`config.mk`:
```
export PLATFORM = ihp-sg13g2
export DESIGN_NAME = fetch_stage
export DESIGN_NICKNAME = d
export VERILOG_FILES = /design/src/rtl/fetch_stage_pkg.sv /design/src/rtl/fetch_buffer.sv /design/src/rtl/fetch_stage.sv
export SDC_FILE = /design/constraint.sdc
export NUM_CORES = 1
export LEC_CHECK = 0
export BUFFER_PORTS_ARGS = -buffer_cell sg13g2_buf_2
export CAP_MARGIN = 20
export CORE_UTILIZATION = 61
export CTS_CLUSTER_DIAMETER = 120
export DETAILED_ROUTE_END_ITERATION = 7
export PLACE_DENSITY = 0.88
export SETUP_SLACK_MARGIN = 0.2
export SKIP_LAST_GASP = 1
export SLEW_MARGIN = 10
export SYNTH_ARGS = -nofsm -noshare
export SYNTH_HDL_FRONTEND = slang
export SYNTH_SLANG_ARGS = --single-unit
```
`constraint.sdc`:
```
create_clock -name clk -period 2.95 [get_ports clk]
set_input_delay 0.295 -clock clk [delete_from_list [all_inputs] [get_ports clk]]
set_output_delay 0.295 -clock clk [all_outputs]
set_load 0.03 [all_outputs]
```
`src/rtl/fetch_stage_pkg.sv`:
```
`default_nettype none
// ============================================================================
// Module      : fetch_stage_pkg
// Description : Shared definitions for the instruction fetch stage: data
//               width, the NOP used for bubbles, the fetch FSM state type and
//               the {pc, instr} prefetch buffer entry.
// Revision    : 1.0 - initial release
// ============================================================================
package fetch_stage_pkg;

   localparam int DATA_WIDTH = 32;

   // addi x0, x0, 0
   localparam logic [DATA_WIDTH-1:0] NOP_INSTR = 32'h0000_0013;

   typedef enum logic [0:0] {
      FETCH = 1'b0,
      DRAIN = 1'b1
   } fetch_state_e;

   typedef struct packed {
      logic [DATA_WIDTH-1:0] pc;
      logic [DATA_WIDTH-1:0] instr;
   } fetch_entry_t;

endpackage : fetch_stage_pkg
`default_nettype wire

```
`src/rtl/fetch_buffer.sv`:
```
`default_nettype none
// ============================================================================
// Module      : fetch_buffer
// Description : Synchronous FIFO of {pc, instr} prefetch entries.
//   clk, rst      : clock and synchronous active-high reset
//   flush_i       : empty the FIFO (wins over push/pop)
//   push_i/entry  : write an entry (ignored when full)
//   pop_i         : drop the head entry (ignored when empty)
//   head_o        : current head entry
//   count_o, empty_o, full_o : occupancy status
// Revision    : 1.0 - initial release
// ============================================================================
module fetch_buffer
   import fetch_stage_pkg::*;
#(
   parameter int DEPTH = 2,
   localparam int PTR_W = $clog2(DEPTH),
   localparam int CNT_W = PTR_W + 1
) (
   input  logic             clk,
   input  logic             rst,
   input  logic             flush_i,
   input  logic             push_i,
   input  fetch_entry_t     push_entry_i,
   input  logic             pop_i,
   output fetch_entry_t     head_o,
   output logic [CNT_W-1:0] count_o,
   output logic             empty_o,
   output logic             full_o
);

   fetch_entry_t     mem_q [DEPTH];
   logic [PTR_W-1:0] wr_ptr_q, wr_ptr_d;
   logic [PTR_W-1:0] rd_ptr_q, rd_ptr_d;
   logic [CNT_W-1:0] count_q, count_d;
   logic             do_push, do_pop;

   assign empty_o = (count_q == '0);
   assign full_o  = (count_q == CNT_W'(DEPTH));
   assign count_o = count_q;
   assign head_o  = mem_q[rd_ptr_q];

   always_comb begin
      do_push  = push_i && !full_o && !flush_i;
      do_pop   = pop_i && !empty_o && !flush_i;
      wr_ptr_d = wr_ptr_q;
      rd_ptr_d = rd_ptr_q;
      count_d  = count_q;
      if (flush_i) begin
         wr_ptr_d = '0;
         rd_ptr_d = '0;
         count_d  = '0;
      end else begin
         // DEPTH is a power of two, so pointers wrap naturally
         if (do_push) wr_ptr_d = wr_ptr_q + PTR_W'(1);
         if (do_pop)  rd_ptr_d = rd_ptr_q + PTR_W'(1);
         count_d = count_q + CNT_W'(do_push) - CNT_W'(do_pop);
      end
   end

   always_ff @(posedge clk) begin
      if (rst) begin
         wr_ptr_q <= '0;
         rd_ptr_q <= '0;
         count_q  <= '0;
      end else begin
         wr_ptr_q <= wr_ptr_d;
         rd_ptr_q <= rd_ptr_d;
         count_q  <= count_d;
      end
   end

   // Storage needs no reset: count_q gates every read of it
   always_ff @(posedge clk) begin
      if (do_push) mem_q[wr_ptr_q] <= push_entry_i;
   end

endmodule : fetch_buffer
`default_nettype wire

```
`src/rtl/fetch_stage.sv`:
```
`default_nettype none
// ============================================================================
// Module      : fetch_stage
// Description : Instruction fetch stage with credit-limited prefetch, a
//               bypassable prefetch buffer, IF/ID output register, and
//               redirect handling that drains stale in-flight responses.
//   imem_req_*  : request channel (valid/ready, address)
//   imem_rsp_*  : in-order response channel (valid, data)
//   ID_stall_i  : hold IF/ID outputs
//   redirect_*  : taken branch / jump target from downstream
//   ID_*_o      : IF/ID register outputs to decode
// Revision    : 1.0 - initial release
// ============================================================================
module fetch_stage
   import fetch_stage_pkg::*;
#(
   parameter logic [DATA_WIDTH-1:0] RESET_PC  = 32'h0000_0000,
   parameter int                    BUF_DEPTH = 2
) (
   input  logic                  clk,
   input  logic                  rst,
   output logic                  imem_req_valid_o,
   input  logic                  imem_req_ready_i,
   output logic [DATA_WIDTH-1:0] imem_addr_o,
   input  logic                  imem_rsp_valid_i,
   input  logic [DATA_WIDTH-1:0] imem_rsp_data_i,
   input  logic                  ID_stall_i,
   input  logic                  redirect_valid_i,
   input  logic [DATA_WIDTH-1:0] redirect_pc_i,
   output logic                  ID_valid_o,
   output logic [DATA_WIDTH-1:0] ID_instruction_o,
   output logic [DATA_WIDTH-1:0] ID_pc_o,
   output logic [DATA_WIDTH-1:0] ID_pc_plus4_o
);

   localparam int               CNT_W        = $clog2(BUF_DEPTH) + 1;
   localparam logic [CNT_W:0]   CREDIT_LIMIT = (CNT_W + 1)'(BUF_DEPTH);

   fetch_state_e          state_q, state_d;
   logic [DATA_WIDTH-1:0] fetch_pc_q, fetch_pc_d;
   logic [DATA_WIDTH-1:0] rsp_pc_q, rsp_pc_d;
   logic [CNT_W-1:0]      outstanding_q, outstanding_d;
   logic [CNT_W-1:0]      drop_cnt_q, drop_cnt_d;
   logic                  id_valid_q, id_valid_d;
   logic [DATA_WIDTH-1:0] id_instr_q, id_instr_d;
   logic [DATA_WIDTH-1:0] id_pc_q, id_pc_d;
   logic [DATA_WIDTH-1:0] id_pc_plus4_q, id_pc_plus4_d;

   logic                  buf_push, buf_pop, buf_flush;
   fetch_entry_t          buf_push_entry, buf_head;
   logic [CNT_W-1:0]      buf_count;
   logic                  buf_empty, buf_full;

   logic                  credit_ok, req_valid, req_fire, rsp_fire, rsp_keep;

   fetch_buffer #(.DEPTH(BUF_DEPTH)) u_fetch_buffer (
      .clk          (clk),
      .rst          (rst),
      .flush_i      (buf_flush),
      .push_i       (buf_push),
      .push_entry_i (buf_push_entry),
      .pop_i        (buf_pop),
      .head_o       (buf_head),
      .count_o      (buf_count),
      .empty_o      (buf_empty),
      .full_o       (buf_full)
   );

   always_comb begin
      // Every outstanding request owns a buffer slot, so the buffer never overflows
      credit_ok = !buf_full &&
                  (({1'b0, outstanding_q} + {1'b0, buf_count}) < CREDIT_LIMIT);
      req_valid = !rst && (state_q == FETCH) && !redirect_valid_i && credit_ok;
      req_fire  = req_valid && imem_req_ready_i;
      rsp_fire  = imem_rsp_valid_i && (outstanding_q != '0);
      // A response landing with a redirect belongs to the old path
      rsp_keep  = rsp_fire && (state_q == FETCH) && !redirect_valid_i;

      state_d        = state_q;
      fetch_pc_d     = fetch_pc_q;
      rsp_pc_d       = rsp_pc_q;
      drop_cnt_d     = drop_cnt_q;
      id_valid_d     = id_valid_q;
      id_instr_d     = id_instr_q;
      id_pc_d        = id_pc_q;
      id_pc_plus4_d  = id_pc_plus4_q;
      buf_push       = 1'b0;
      buf_pop        = 1'b0;
      buf_flush      = 1'b0;
      buf_push_entry = '{pc: rsp_pc_q, instr: imem_rsp_data_i};

      outstanding_d = outstanding_q + CNT_W'(req_fire) - CNT_W'(rsp_fire);
      if (req_fire) fetch_pc_d = fetch_pc_q + 32'd4;
      if (rsp_keep) rsp_pc_d   = rsp_pc_q + 32'd4;

      if (redirect_valid_i) begin
         fetch_pc_d = redirect_pc_i;
         rsp_pc_d   = redirect_pc_i;
         buf_flush  = 1'b1;
         id_valid_d = 1'b0;
         id_instr_d = NOP_INSTR;
         // Everything still in flight after this cycle is on the old path
         drop_cnt_d = outstanding_d;
         state_d    = (outstanding_d != '0) ? DRAIN : FETCH;
      end else begin
         if ((state_q == DRAIN) && rsp_fire) begin
            drop_cnt_d = drop_cnt_q - CNT_W'(1);
            if (drop_cnt_q == CNT_W'(1)) state_d = FETCH;
         end
         if (!ID_stall_i) begin
            if (!buf_empty) begin
               buf_pop       = 1'b1;
               buf_push      = rsp_keep;
               id_valid_d    = 1'b1;
               id_instr_d    = buf_head.instr;
               id_pc_d       = buf_head.pc;
               id_pc_plus4_d = buf_head.pc + 32'd4;
            end else if (rsp_keep) begin
               id_valid_d    = 1'b1;
               id_instr_d    = imem_rsp_data_i;
               id_pc_d       = rsp_pc_q;
               id_pc_plus4_d = rsp_pc_q + 32'd4;
            end else begin
               id_valid_d = 1'b0;
               id_instr_d = NOP_INSTR;
            end
         end else begin
            buf_push = rsp_keep;
         end
      end
   end

   always_ff @(posedge clk) begin
      if (rst) begin
         state_q       <= FETCH;
         fetch_pc_q    <= RESET_PC;
         rsp_pc_q      <= RESET_PC;
         outstanding_q <= '0;
         drop_cnt_q    <= '0;
         id_valid_q    <= 1'b0;
         id_instr_q    <= NOP_INSTR;
         id_pc_q       <= '0;
         id_pc_plus4_q <= 32'd4;
      end else begin
         state_q       <= state_d;
         fetch_pc_q    <= fetch_pc_d;
         rsp_pc_q      <= rsp_pc_d;
         outstanding_q <= outstanding_d;
         drop_cnt_q    <= drop_cnt_d;
         id_valid_q    <= id_valid_d;
         id_instr_q    <= id_instr_d;
         id_pc_q       <= id_pc_d;
         id_pc_plus4_q <= id_pc_plus4_d;
      end
   end

   assign imem_req_valid_o = req_valid;
   assign imem_addr_o      = fetch_pc_q;
   assign ID_valid_o       = id_valid_q;
   assign ID_instruction_o = id_instr_q;
   assign ID_pc_o          = id_pc_q;
   assign ID_pc_plus4_o    = id_pc_plus4_q;

endmodule : fetch_stage
`default_nettype wire

```
==> results.yml, run 1 <==
status:
  status: "complete, no violations"
cells_and_area:
  drive_gt1_frac: 0.119
  area_growth_pct: 16.8
  diodes: 0
  nets: 2314
  fin_area_um2: 34700
floorplanning:
  initial_core_util: 0.626
  fp-row-count: 57
  core-area_um2: 47400
  die_x_um: 256
  chipHeight_um: 256
  die-area_um2: 65300
  taps: 0
  ioPinCount: 200
synthesis:
  synthCells: 1744
  ys_top_cells_by_area: "dfrbpq_1, mux2_1, a21oi_1"
  netlist_area_um2: 29700
  ys_types: 35
  synth_commonest_cells: "dfrbpq_1, nand2_1, mux2_1"
  synth.yosys.seq_area_share: 0.487
  synth-seq-cells: 295
  post-synth-top-count-cell: "dfrbpq_1"
  synth.largest_area_cell: "dfrbpq_1"
  synth_top_flop_cell: "dfrbpq_1"
  yosysTopAreaCellShare: 0.487
  syn_area_per_cell_um2: 17.0
  synth.yosys.warnings: 1
clocking:
  clock_latency_ns: 0.31
  postCtsSetupRepairBufs: 0
  cts.htree.levels: 3
  numClockSinks: 295
  path_clk_slew_ns: 0.03
  cts_buffers: 46
  cts_hold_buf: 0
  cts_tree: "done"
  post_cts_resized: 0
  clock_path_buffers: 3
  cts_root_buffer: "buf_8"
routing:
  final_antenna_net_count: 0
  wire_per_inst_um: 28.4
  vias: 13900
  drt_wl_total_um: 63700
  drc: 0
  dr.first_iter.drc_count: 1034
  dr.pass1.iters: 5
  vias_per_cell: 6.20
setup_path:
  max_stage_delay_ns: 0.26
  worst-path-max-fanout: 8
  critPathKind: "register to register"
  path_buf_inv: 5
  cp_common_cell: "buf_1"
  critPathTopFamily: "buffers and inverters"
  end_kind: "register"
  rr_worst_depth: 10
  critical_path_depth: 10
  r2r_end: "ID_pc_plus4_o[27]"
  r2r_setup_slack_ns: 0.61
  cp_data_arrival_time_ns: 2.51
  critPathRequiredTime_ns: 3.13
  worstSetupEndpoint: "ID_pc_plus4_o[27]"
  path_cells: "buf_1 -> buf_1 -> buf_1 -> buf_1 -> buf_1 -> mux2_1 -> nand2_1 -> nor4_1 -> mux2_1 -> o21ai_1"
  cp-start-kind: "register"
  slowest_stage: "nor4_1"
grt:
  grt_util_all_layers: 0.125
  grt_start_max_net_pins: 9
  antenna_found_initial: 0
  grt_overflow_total: 0
  grt_first_pass_wirelength_um: 96700
  grt_pass1_vias: 13800
placement:
  place.port_buffers: 199
  dpl_cell_area_um2: 32600
  place_ws_ns: 0.698
  detailedPlacementHpwl_um: 49700
  place_congestion: 0.549
sta:
  max_freq_ghz: 0.428
  fin_worst_skew_ns: 0.0144
  fin_setup_tns_ns: 0
  maxSlewViolCount: 0
  slew_headroom: 0.764
  hold_viol: 0
  rsz0062_at_grt: "false"
  fin_hold_ws_ns: 0.170
  tightest_slew_ns: 0.591
  setup_viol: 0
  post-route-min-period_ns: 2.34
  finalWorstSetupSlack_ns: 0.615
  fanout_violations: 0
  period_share: 0.792
run:
  maxCapViolCount: 0
power_and_ir_drop:
  power.share.clock: 0.350
  vdd_drop_max_mv: 6.85
  powerDensity_nw_per_um2: 277
  leakage_nw: 1020
  p_sw_w: 0.00158
  combPwrFrac: 0.055
  seq_power_share: 0.595
  intPower_w: 0.00802
  p_sw_frac: 0.165
min_path:
  hold_class: "input port to register"
## state kept, by name, summed over array words and instances, names as in the netlist, named ones only
signal	cells
u_fetch_buffer.rd_ptr_q	1
ID_pc_plus4_o	30
ID_valid_o	1
outstanding_q	2
ID_pc_o	32
state_q	1
u_fetch_buffer.mem_q	128
ID_instruction_o	32
imem_addr_o	31
drop_cnt_q	2
u_fetch_buffer.wr_ptr_q	1
u_fetch_buffer.count_o	2
rsp_pc_q	31
## worst min-delay path by stage
stage	from	cells past startpoint	slack [ns]	end
5_1_grt	redirect_pc_i[28]	3	0.14	rsp_pc_q[28]
4_1_cts	redirect_pc_i[0]	3	0.14	rsp_pc_q[0]
3_5_place_dp	ID_pc_o[19]	2	0.29	ID_pc_o[19]
6_report	redirect_pc_i[0]	3	0.17	rsp_pc_q[0]
3_3_place_gp	ID_pc_o[10]	2	0.28	ID_pc_o[10]
2_1_floorplan	u_fetch_buffer.mem_q[0][10]	1	0.30	u_fetch_buffer.mem_q[0][10]
## worst min-delay path, cell delays in order
cell,delay (ns)
buf_2,0.06
nand2_1,0.04
a21oi_1,0.05
## cell families after synthesis
logic type,count (synthesis),synth area share
flops,295,0.487
simple gates,641,0.188
other cells,1,0.000245
compound gates,351,0.115
mux,156,0.0954
xor+xnor,74,0.0362
buf+inv,226,0.0773
## cell type report
cell class,instances,area [um2]
sequential,295,14500
multi-input combinational,1222,12900
fill,2023,12700
timing repair buffer,363,3010
tie,295,2140
clock buffer,49,2030
inverter,21,114
clock inverter,1,5.44
## power by group through the flow
stage,Combinational (W),Sequential (W),Clock (W)
after floorplan,0.000385,0.00573,0
after global placement,0.000485,0.00575,0
after detailed placement,0.000504,0.00575,0
after CTS,0.000513,0.00571,0.00336
after global routing,0.000577,0.00573,0.00350
final,0.000528,0.00572,0.00336
## metal layers
metal | part of all wire | GRT usage | wire (um) | up-vias
Metal1 | - | - | - | 6929
Metal2 | 0.51 | 0.314 | 32500 | 6387
Metal3 | 0.43 | 0.190 | 27300 | 593
Metal4 | 0.061 | 0.00954 | 3870 | 11
Metal5 | 0.00093 | 0 | 59 | -
## cells in the final DEF, fill, tap and decap left out, drive strengths merged, types with 22 or more instances in the layout
cell type	n
buf	412
dfrbpq	295
tiehi	295
nand2	176
mux2	156
nor2	154
a21oi	147
o21ai	117
a22oi	60
nor2b	55
nand3	49
xnor2	46
nor3	40
nand4	38
and2	36
xor2	28
inv	22
## per-stage QoR
step                total power (W)  utilization  cells
floorplan                   0.00611            -   2038
global placement            0.00623        0.689   2196
detailed placement          0.00626        0.689   2196
CTS                         0.00958        0.732   2246
global route                0.00981        0.732   2246
finish                      0.00960        0.732   2246
Note: power is estimated with default switching activity, not from simulation.
==> run 2: changes to the inputs <==
--- a/config.mk
+++ b/config.mk
@@ -7,10 +7,10 @@
 export LEC_CHECK = 0
 export BUFFER_PORTS_ARGS = -buffer_cell sg13g2_buf_2
 export CAP_MARGIN = 20
-export CORE_UTILIZATION = 61
+export CORE_UTILIZATION = 53
 export CTS_CLUSTER_DIAMETER = 120
 export DETAILED_ROUTE_END_ITERATION = 7
-export PLACE_DENSITY = 0.88
+export PLACE_DENSITY = 0.81
 export SETUP_SLACK_MARGIN = 0.2
 export SKIP_LAST_GASP = 1
 export SLEW_MARGIN = 10
==> constraint.sdc (replaced) <==
create_clock -name clk -period 2.1 [get_ports clk]
set_input_delay 0.21 -clock clk [delete_from_list [all_inputs] [get_ports clk]]
set_output_delay 0.21 -clock clk [all_outputs]
set_load 0.03 [all_outputs]
==> run 2 against run 1 <==
Net effect:
- via count fell by 0.78%
- critical path type unchanged
- clock skew fell by 0.0049 ns
- design area rose by 0.86%
- highest routed layer unchanged
- largest power group unchanged
- register-to-register slack got worse by 0.29 ns
- critical path depth did not move
==> results.yml, run 2 (synthesized netlist as in run 1, its figures left out) <==
status:
  status: "complete, no violations"
clocking:
  path_clk_slew_ns: 0.03
  cts_root_buffer: "buf_8"
  clock_latency_ns: 0.31
  numClockSinks: 295
  cts_tree: "done"
  clock_path_buffers: 3
  cts.htree.levels: 3
  cts_buffers: 46
  cts_hold_buf: 0
power_and_ir_drop:
  leakage_nw: 1470
  powerDensity_nw_per_um2: 386
  vdd_drop_max_mv: 20.5
placement:
  place_ws_ns: 0.292
  detailedPlacementHpwl_um: 50500
  place.port_buffers: 199
  place_congestion: 0.546
floorplanning:
  die_x_um: 272
  fp-row-count: 62
  core-area_um2: 55300
  initial_core_util: 0.536
  ioPinCount: 200
  taps: 0
  die-area_um2: 73700
  chipHeight_um: 272
cells_and_area:
  top_register: "u_fetch_buffer.mem_q"
  layout.cells.most_common_list: "dfrbpq_1, tiehi, buf_2"
  drive_gt1_frac: 0.127
  nets: 2341
  largest_register_ffs: 128
  area_growth_pct: 17.8
  diodes: 0
setup_path:
  cp_data_arrival_time_ns: 1.96
  end_kind: "register"
  path_buf_inv: 4
  worst-path-max-fanout: 8
  path_cells: "buf_1 -> buf_2 -> buf_2 -> buf_1 -> and3_1 -> a21o_1 -> nand4_1 -> nor4_1 -> mux2_1 -> nor3_1"
  max_stage_delay_ns: 0.21
  critPathKind: "register to register"
  critPathRequiredTime_ns: 2.28
  critPathTopFamily: "buffers and inverters"
  cp-start-kind: "register"
  slowest_stage: "dfrbpq_1"
sta:
  slew_headroom: 0.777
  post-route-min-period_ns: 1.78
  fanout_violations: 0
  tightest_slew_ns: 0.558
  rsz0062_at_grt: "false"
  setup_viol: 0
  period_share: 0.847
  max_freq_ghz: 0.562
  hold_viol: 0
  fin_worst_skew_ns: 0.00942
  fin_setup_tns_ns: 0
  maxSlewViolCount: 0
  finalWorstSetupSlack_ns: 0.321
routing:
  dr.first_iter.drc_count: 995
  dr.pass1.iters: 4
  wire_per_inst_um: 28.1
  drc: 0
  vias_per_cell: 6.08
  drt_wl_total_um: 64000
  final_antenna_net_count: 0
  vias: 13800
grt:
  grt_util_all_layers: 0.111
  antenna_found_initial: 0
  grt_first_pass_wirelength_um: 97300
  grt_start_max_net_pins: 9
  grt_overflow_total: 0
  grt_pass1_vias: 13800
run:
  maxCapViolCount: 0
min_path:
  hold_start: "redirect_pc_i[0]"
  hold_class: "input port to register"
## run 2: changes by cell type in the layout (fill, tap and decap cells not counted), moves of 2 or more
cell | before | now
buf_1 | 158 | 168
buf_2 | 205 | 216
buf_4 | 0 | 4
buf_8 | 9 | 11
## run 2: layout make-up
class | count | area [um2]
Fill cell | 2766 | 20400
Inverter | 21 | 114
Tie cell | 295 | 2140
Clock buffer | 49 | 2030
Sequential cell | 295 | 14500
Clock inverter | 1 | 5.44
Multi-Input combinational cell | 1222 | 12900
Timing Repair Buffer | 390 | 3280
## run 2: report_power, final
| group | internal (W) | total (W) | switching, W |
|---|---|---|---|
| Sequential | 0.00789 | 0.00802 | 0.000123 |
| Combinational | 0.000304 | 0.000751 | 0.000447 |
| Clock | 0.00307 | 0.00474 | 0.00166 |
## run 2: repair_timing
item | in CTS | in global routing
setup buffers | 0 | 2
resized for setup | 0 | 5
endpoints found under the setup margin | 0 | 9
## run 2: worst paths after layout
kind | to | slack, ns | depth (start not counted)
min reg2reg | ID_pc_o[21] | 0.29 | 2
max | ID_pc_plus4_o[30] | 0.32 | 10
min | rsp_pc_q[0] | 0.08 | 3
max reg2reg | ID_pc_plus4_o[30] | 0.32 | 10
## run 2: routing by layer
metal   part of all wire  GRT usage  wire length, um
Metal3              0.45      0.179            28600
Metal2              0.51      0.272            32500
Metal4             0.044    0.00344             2830
Metal5           0.00020  0.0000471               13
## run 2: per-stage QoR
step | hold slack [ns] | cells | cell area (um2) | utilization | total power, W
after floorplan | 0.297 | 2038 | 31800 | - | 0.00858
after global placement | 0.286 | 2221 | 32900 | 0.594 | 0.00877
after detailed placement | 0.289 | 2221 | 32900 | 0.594 | 0.00880
after CTS | 0.0486 | 2271 | 34900 | 0.631 | 0.0135
after global routing | 0.0441 | 2273 | 35000 | 0.632 | 0.0138
final | 0.0793 | 2273 | 35000 | 0.632 | 0.0135
## run 2: tightest hold or removal path: cells and delay by family
kind | cells | cell delay [ns]
buffers and inverters | 1 | 0.06
AOI/OAI and AO/OA | 1 | 0.05
and+or+nand+nor | 1 | 0.03
==> run 3: changes to the inputs <==
==> constraint.sdc (replaced) <==
create_clock -name clk -period 1.6 [get_ports clk]
set_input_delay 0.16 -clock clk [delete_from_list [all_inputs] [get_ports clk]]
set_output_delay 0.16 -clock clk [all_outputs]
set_load 0.03 [all_outputs]
==> run 3 against run 2 <==
Net effect:
- the run now ends with setup timing unresolved
- register-to-register slack worse by 0.43 ns
- power increased by 33%
- die area stayed put
- sequential power is 31% higher
- clock skew up 0.0060 ns
- via count rose by 14%
- highest routed layer unchanged
==> results.yml, run 3 (synthesized netlist as in run 1, its figures left out) <==
sta:
  maxSlewViolCount: 0
  hold_viol: 0
  fanout_violations: 0
  post-route-min-period_ns: 1.71
  setup_viol: 6
  fin_worst_skew_ns: 0.0155
  max_freq_ghz: 0.585
  period_share: 1.07
  slew_headroom: 0.850
  finalWorstSetupSlack_ns: -0.109
  tightest_slew_ns: 0.375
  rsz0062_at_grt: "true"
setup_path:
  r2r_setup_slack_ns: -0.11
  worst-path-max-fanout: 8
  cp_data_arrival_time_ns: 1.89
  critPathKind: "register to register"
  r2r_end: "ID_pc_plus4_o[29]"
  cp-start-kind: "register"
  end_kind: "register"
  critPathRequiredTime_ns: 1.78
  path_cells: "buf_8 -> nand2b_1 -> o21ai_1 -> nand4_1 -> buf_4 -> buf_16 -> nor4_2 -> buf_1 -> and3_1 -> nor4_1"
  rr_worst_depth: 10
  max_stage_delay_ns: 0.21
  path_buf_inv: 4
  slowest_stage: "dfrbpq_2"
  critPathTopFamily: "simple AND/OR/NAND/NOR gates"
power_and_ir_drop:
  powerDensity_nw_per_um2: 470
  p_sw_frac: 0.172
  intPower_w: 0.0148
  vdd_drop_max_mv: 14.9
  power.share.clock: 0.351
  combPwrFrac: 0.062
  leakage_nw: 1380
  total_power_w: 0.0179
  p_sw_w: 0.00308
  seq_power_share: 0.588
floorplanning:
  initial_core_util: 0.536
  fp-row-count: 62
  chipHeight_um: 272
  core-area_um2: 55300
  die_x_um: 272
  ioPinCount: 200
  taps: 0
  die-area_um2: 73700
grt:
  grt_overflow_total: 0
  grt_util_all_layers: 0.116
  grt_first_pass_wirelength_um: 101000
  antenna_found_initial: 0
  grt_start_max_net_pins: 9
  grt_pass1_vias: 14200
cells_and_area:
  area_growth_pct: 28.5
  top_register: "u_fetch_buffer.mem_q"
  layout.cells.most_common_list: "tiehi, dfrbpq_1, buf_2"
  nets: 2510
  largest_register_ffs: 128
  drive_gt1_frac: 0.191
  layoutNonFillerInstCount: 2442
  diodes: 0
  fillers: 2396
  final_common_cell: "tiehi"
clocking:
  cts.htree.levels: 3
  cts_buffers: 46
  path_clk_slew_ns: 0.03
  cts_tree: "done"
  numClockSinks: 295
  clock_latency_ns: 0.32
  clock_path_buffers: 3
  cts_root_buffer: "buf_8"
min_path:
  hold_class: "input port to register"
  min_path_cells: 3
  hold_start: "redirect_pc_i[1]"
  min_to: "imem_addr_o[1]"
routing:
  final_antenna_net_count: 0
  vias: 15700
  vias_per_cell: 6.43
  drc: 0
  dr.pass1.iters: 5
  dr.first_iter.drc_count: 1445
  wire_per_inst_um: 30.8
  drt_wl_total_um: 75100
status:
  violations: "setup timing"
  status: "finished, violations left"
placement:
  place.port_buffers: 199
  detailedPlacementHpwl_um: 51700
  dp.cells: 2270
  place_congestion: 0.551
  place_ws_ns: 0.00462
run:
  maxCapViolCount: 0
[run 3: cell count changes in the layout (fill, tap and decap cells not counted), sizes merged]
cell and delta:
dlygate4sd3 +1, buf +168
[run 3: worst min-delay path: stages]
cell	delay, ns
buf_2	0.06
nand2_1	0.04
a21oi_1	0.05
[run 3: routing by layer]
metal	GRT usage	routed length [um]	share of wire	up-vias
Metal1	-	-	-	7306
Metal2	0.289	37300	0.50	7397
Metal3	0.180	31100	0.41	978
Metal4	0.00489	6590	0.088	27
Metal5	0	159	0.0021	-
[run 3: per-stage QoR]
step                      hold WS, ns  instance area, um2  utilization  setup TNS (ns)
after floorplan                 0.270               31800            -               0
after global placement          0.286               33500        0.605               0
after detailed placement        0.287               33500        0.605               0
after CTS                     0.00499               36300        0.656               0
after global routing         -0.00140               38100        0.689          -0.714
final                          0.0276               38100        0.689          -0.275
[run 3: power by group through the flow]
| stage | Sequential [W] | Combinational (W) | Clock, W |
|---|---|---|---|
| global placement | 0.0106 | 0.000951 | 0 |
| CTS | 0.0105 | 0.00100 | 0.00623 |
| floorplan | 0.0106 | 0.000710 | 0 |
| global route | 0.0105 | 0.00120 | 0.00652 |
| detailed placement | 0.0106 | 0.000983 | 0 |
| finish | 0.0105 | 0.00111 | 0.00629 |
[run 3: worst max path at each step]
| stage | start | endpoint | slack (ns) | cells after the start |
|---|---|---|---|---|
| finish | register | ID_pc_plus4_o[29] | -0.11 | 10 |
| global placement | register | ID_pc_plus4_o[30] | 0.06 | 8 |
| CTS | register | ID_pc_plus4_o[29] | 0.14 | 9 |
| detailed placement | register | ID_pc_plus4_o[25] | 0.005 | 8 |
| floorplan | imem_addr_o[11] | imem_addr_o[27] | 0.20 | 9 |
| global route | register | ID_pc_plus4_o[29] | -0.15 | 10 |
[run 3: final cells by class]
| cell class | count | area, um2 | area share |
|---|---|---|---|
| Sequential cell | 295 | 14500 | 0.380 |
| Multi-Input combinational cell | 1222 | 13200 | 0.347 |
| Timing Repair Buffer | 559 | 6120 | 0.161 |
| Tie cell | 295 | 2140 | 0.0562 |
| Clock buffer | 49 | 2030 | 0.0532 |
| Inverter | 21 | 114 | 0.00300 |
| Clock inverter | 1 | 5.44 | 0.000143 |
[run 3: timing repair]
action                                  CTS  global route
endpoints found under the setup margin  182           262
resized for setup                        71           157
hold endpoints to repair                  0             1
pin swaps                                26            78
hold buffers                              0             1
setup buffers                            45            76
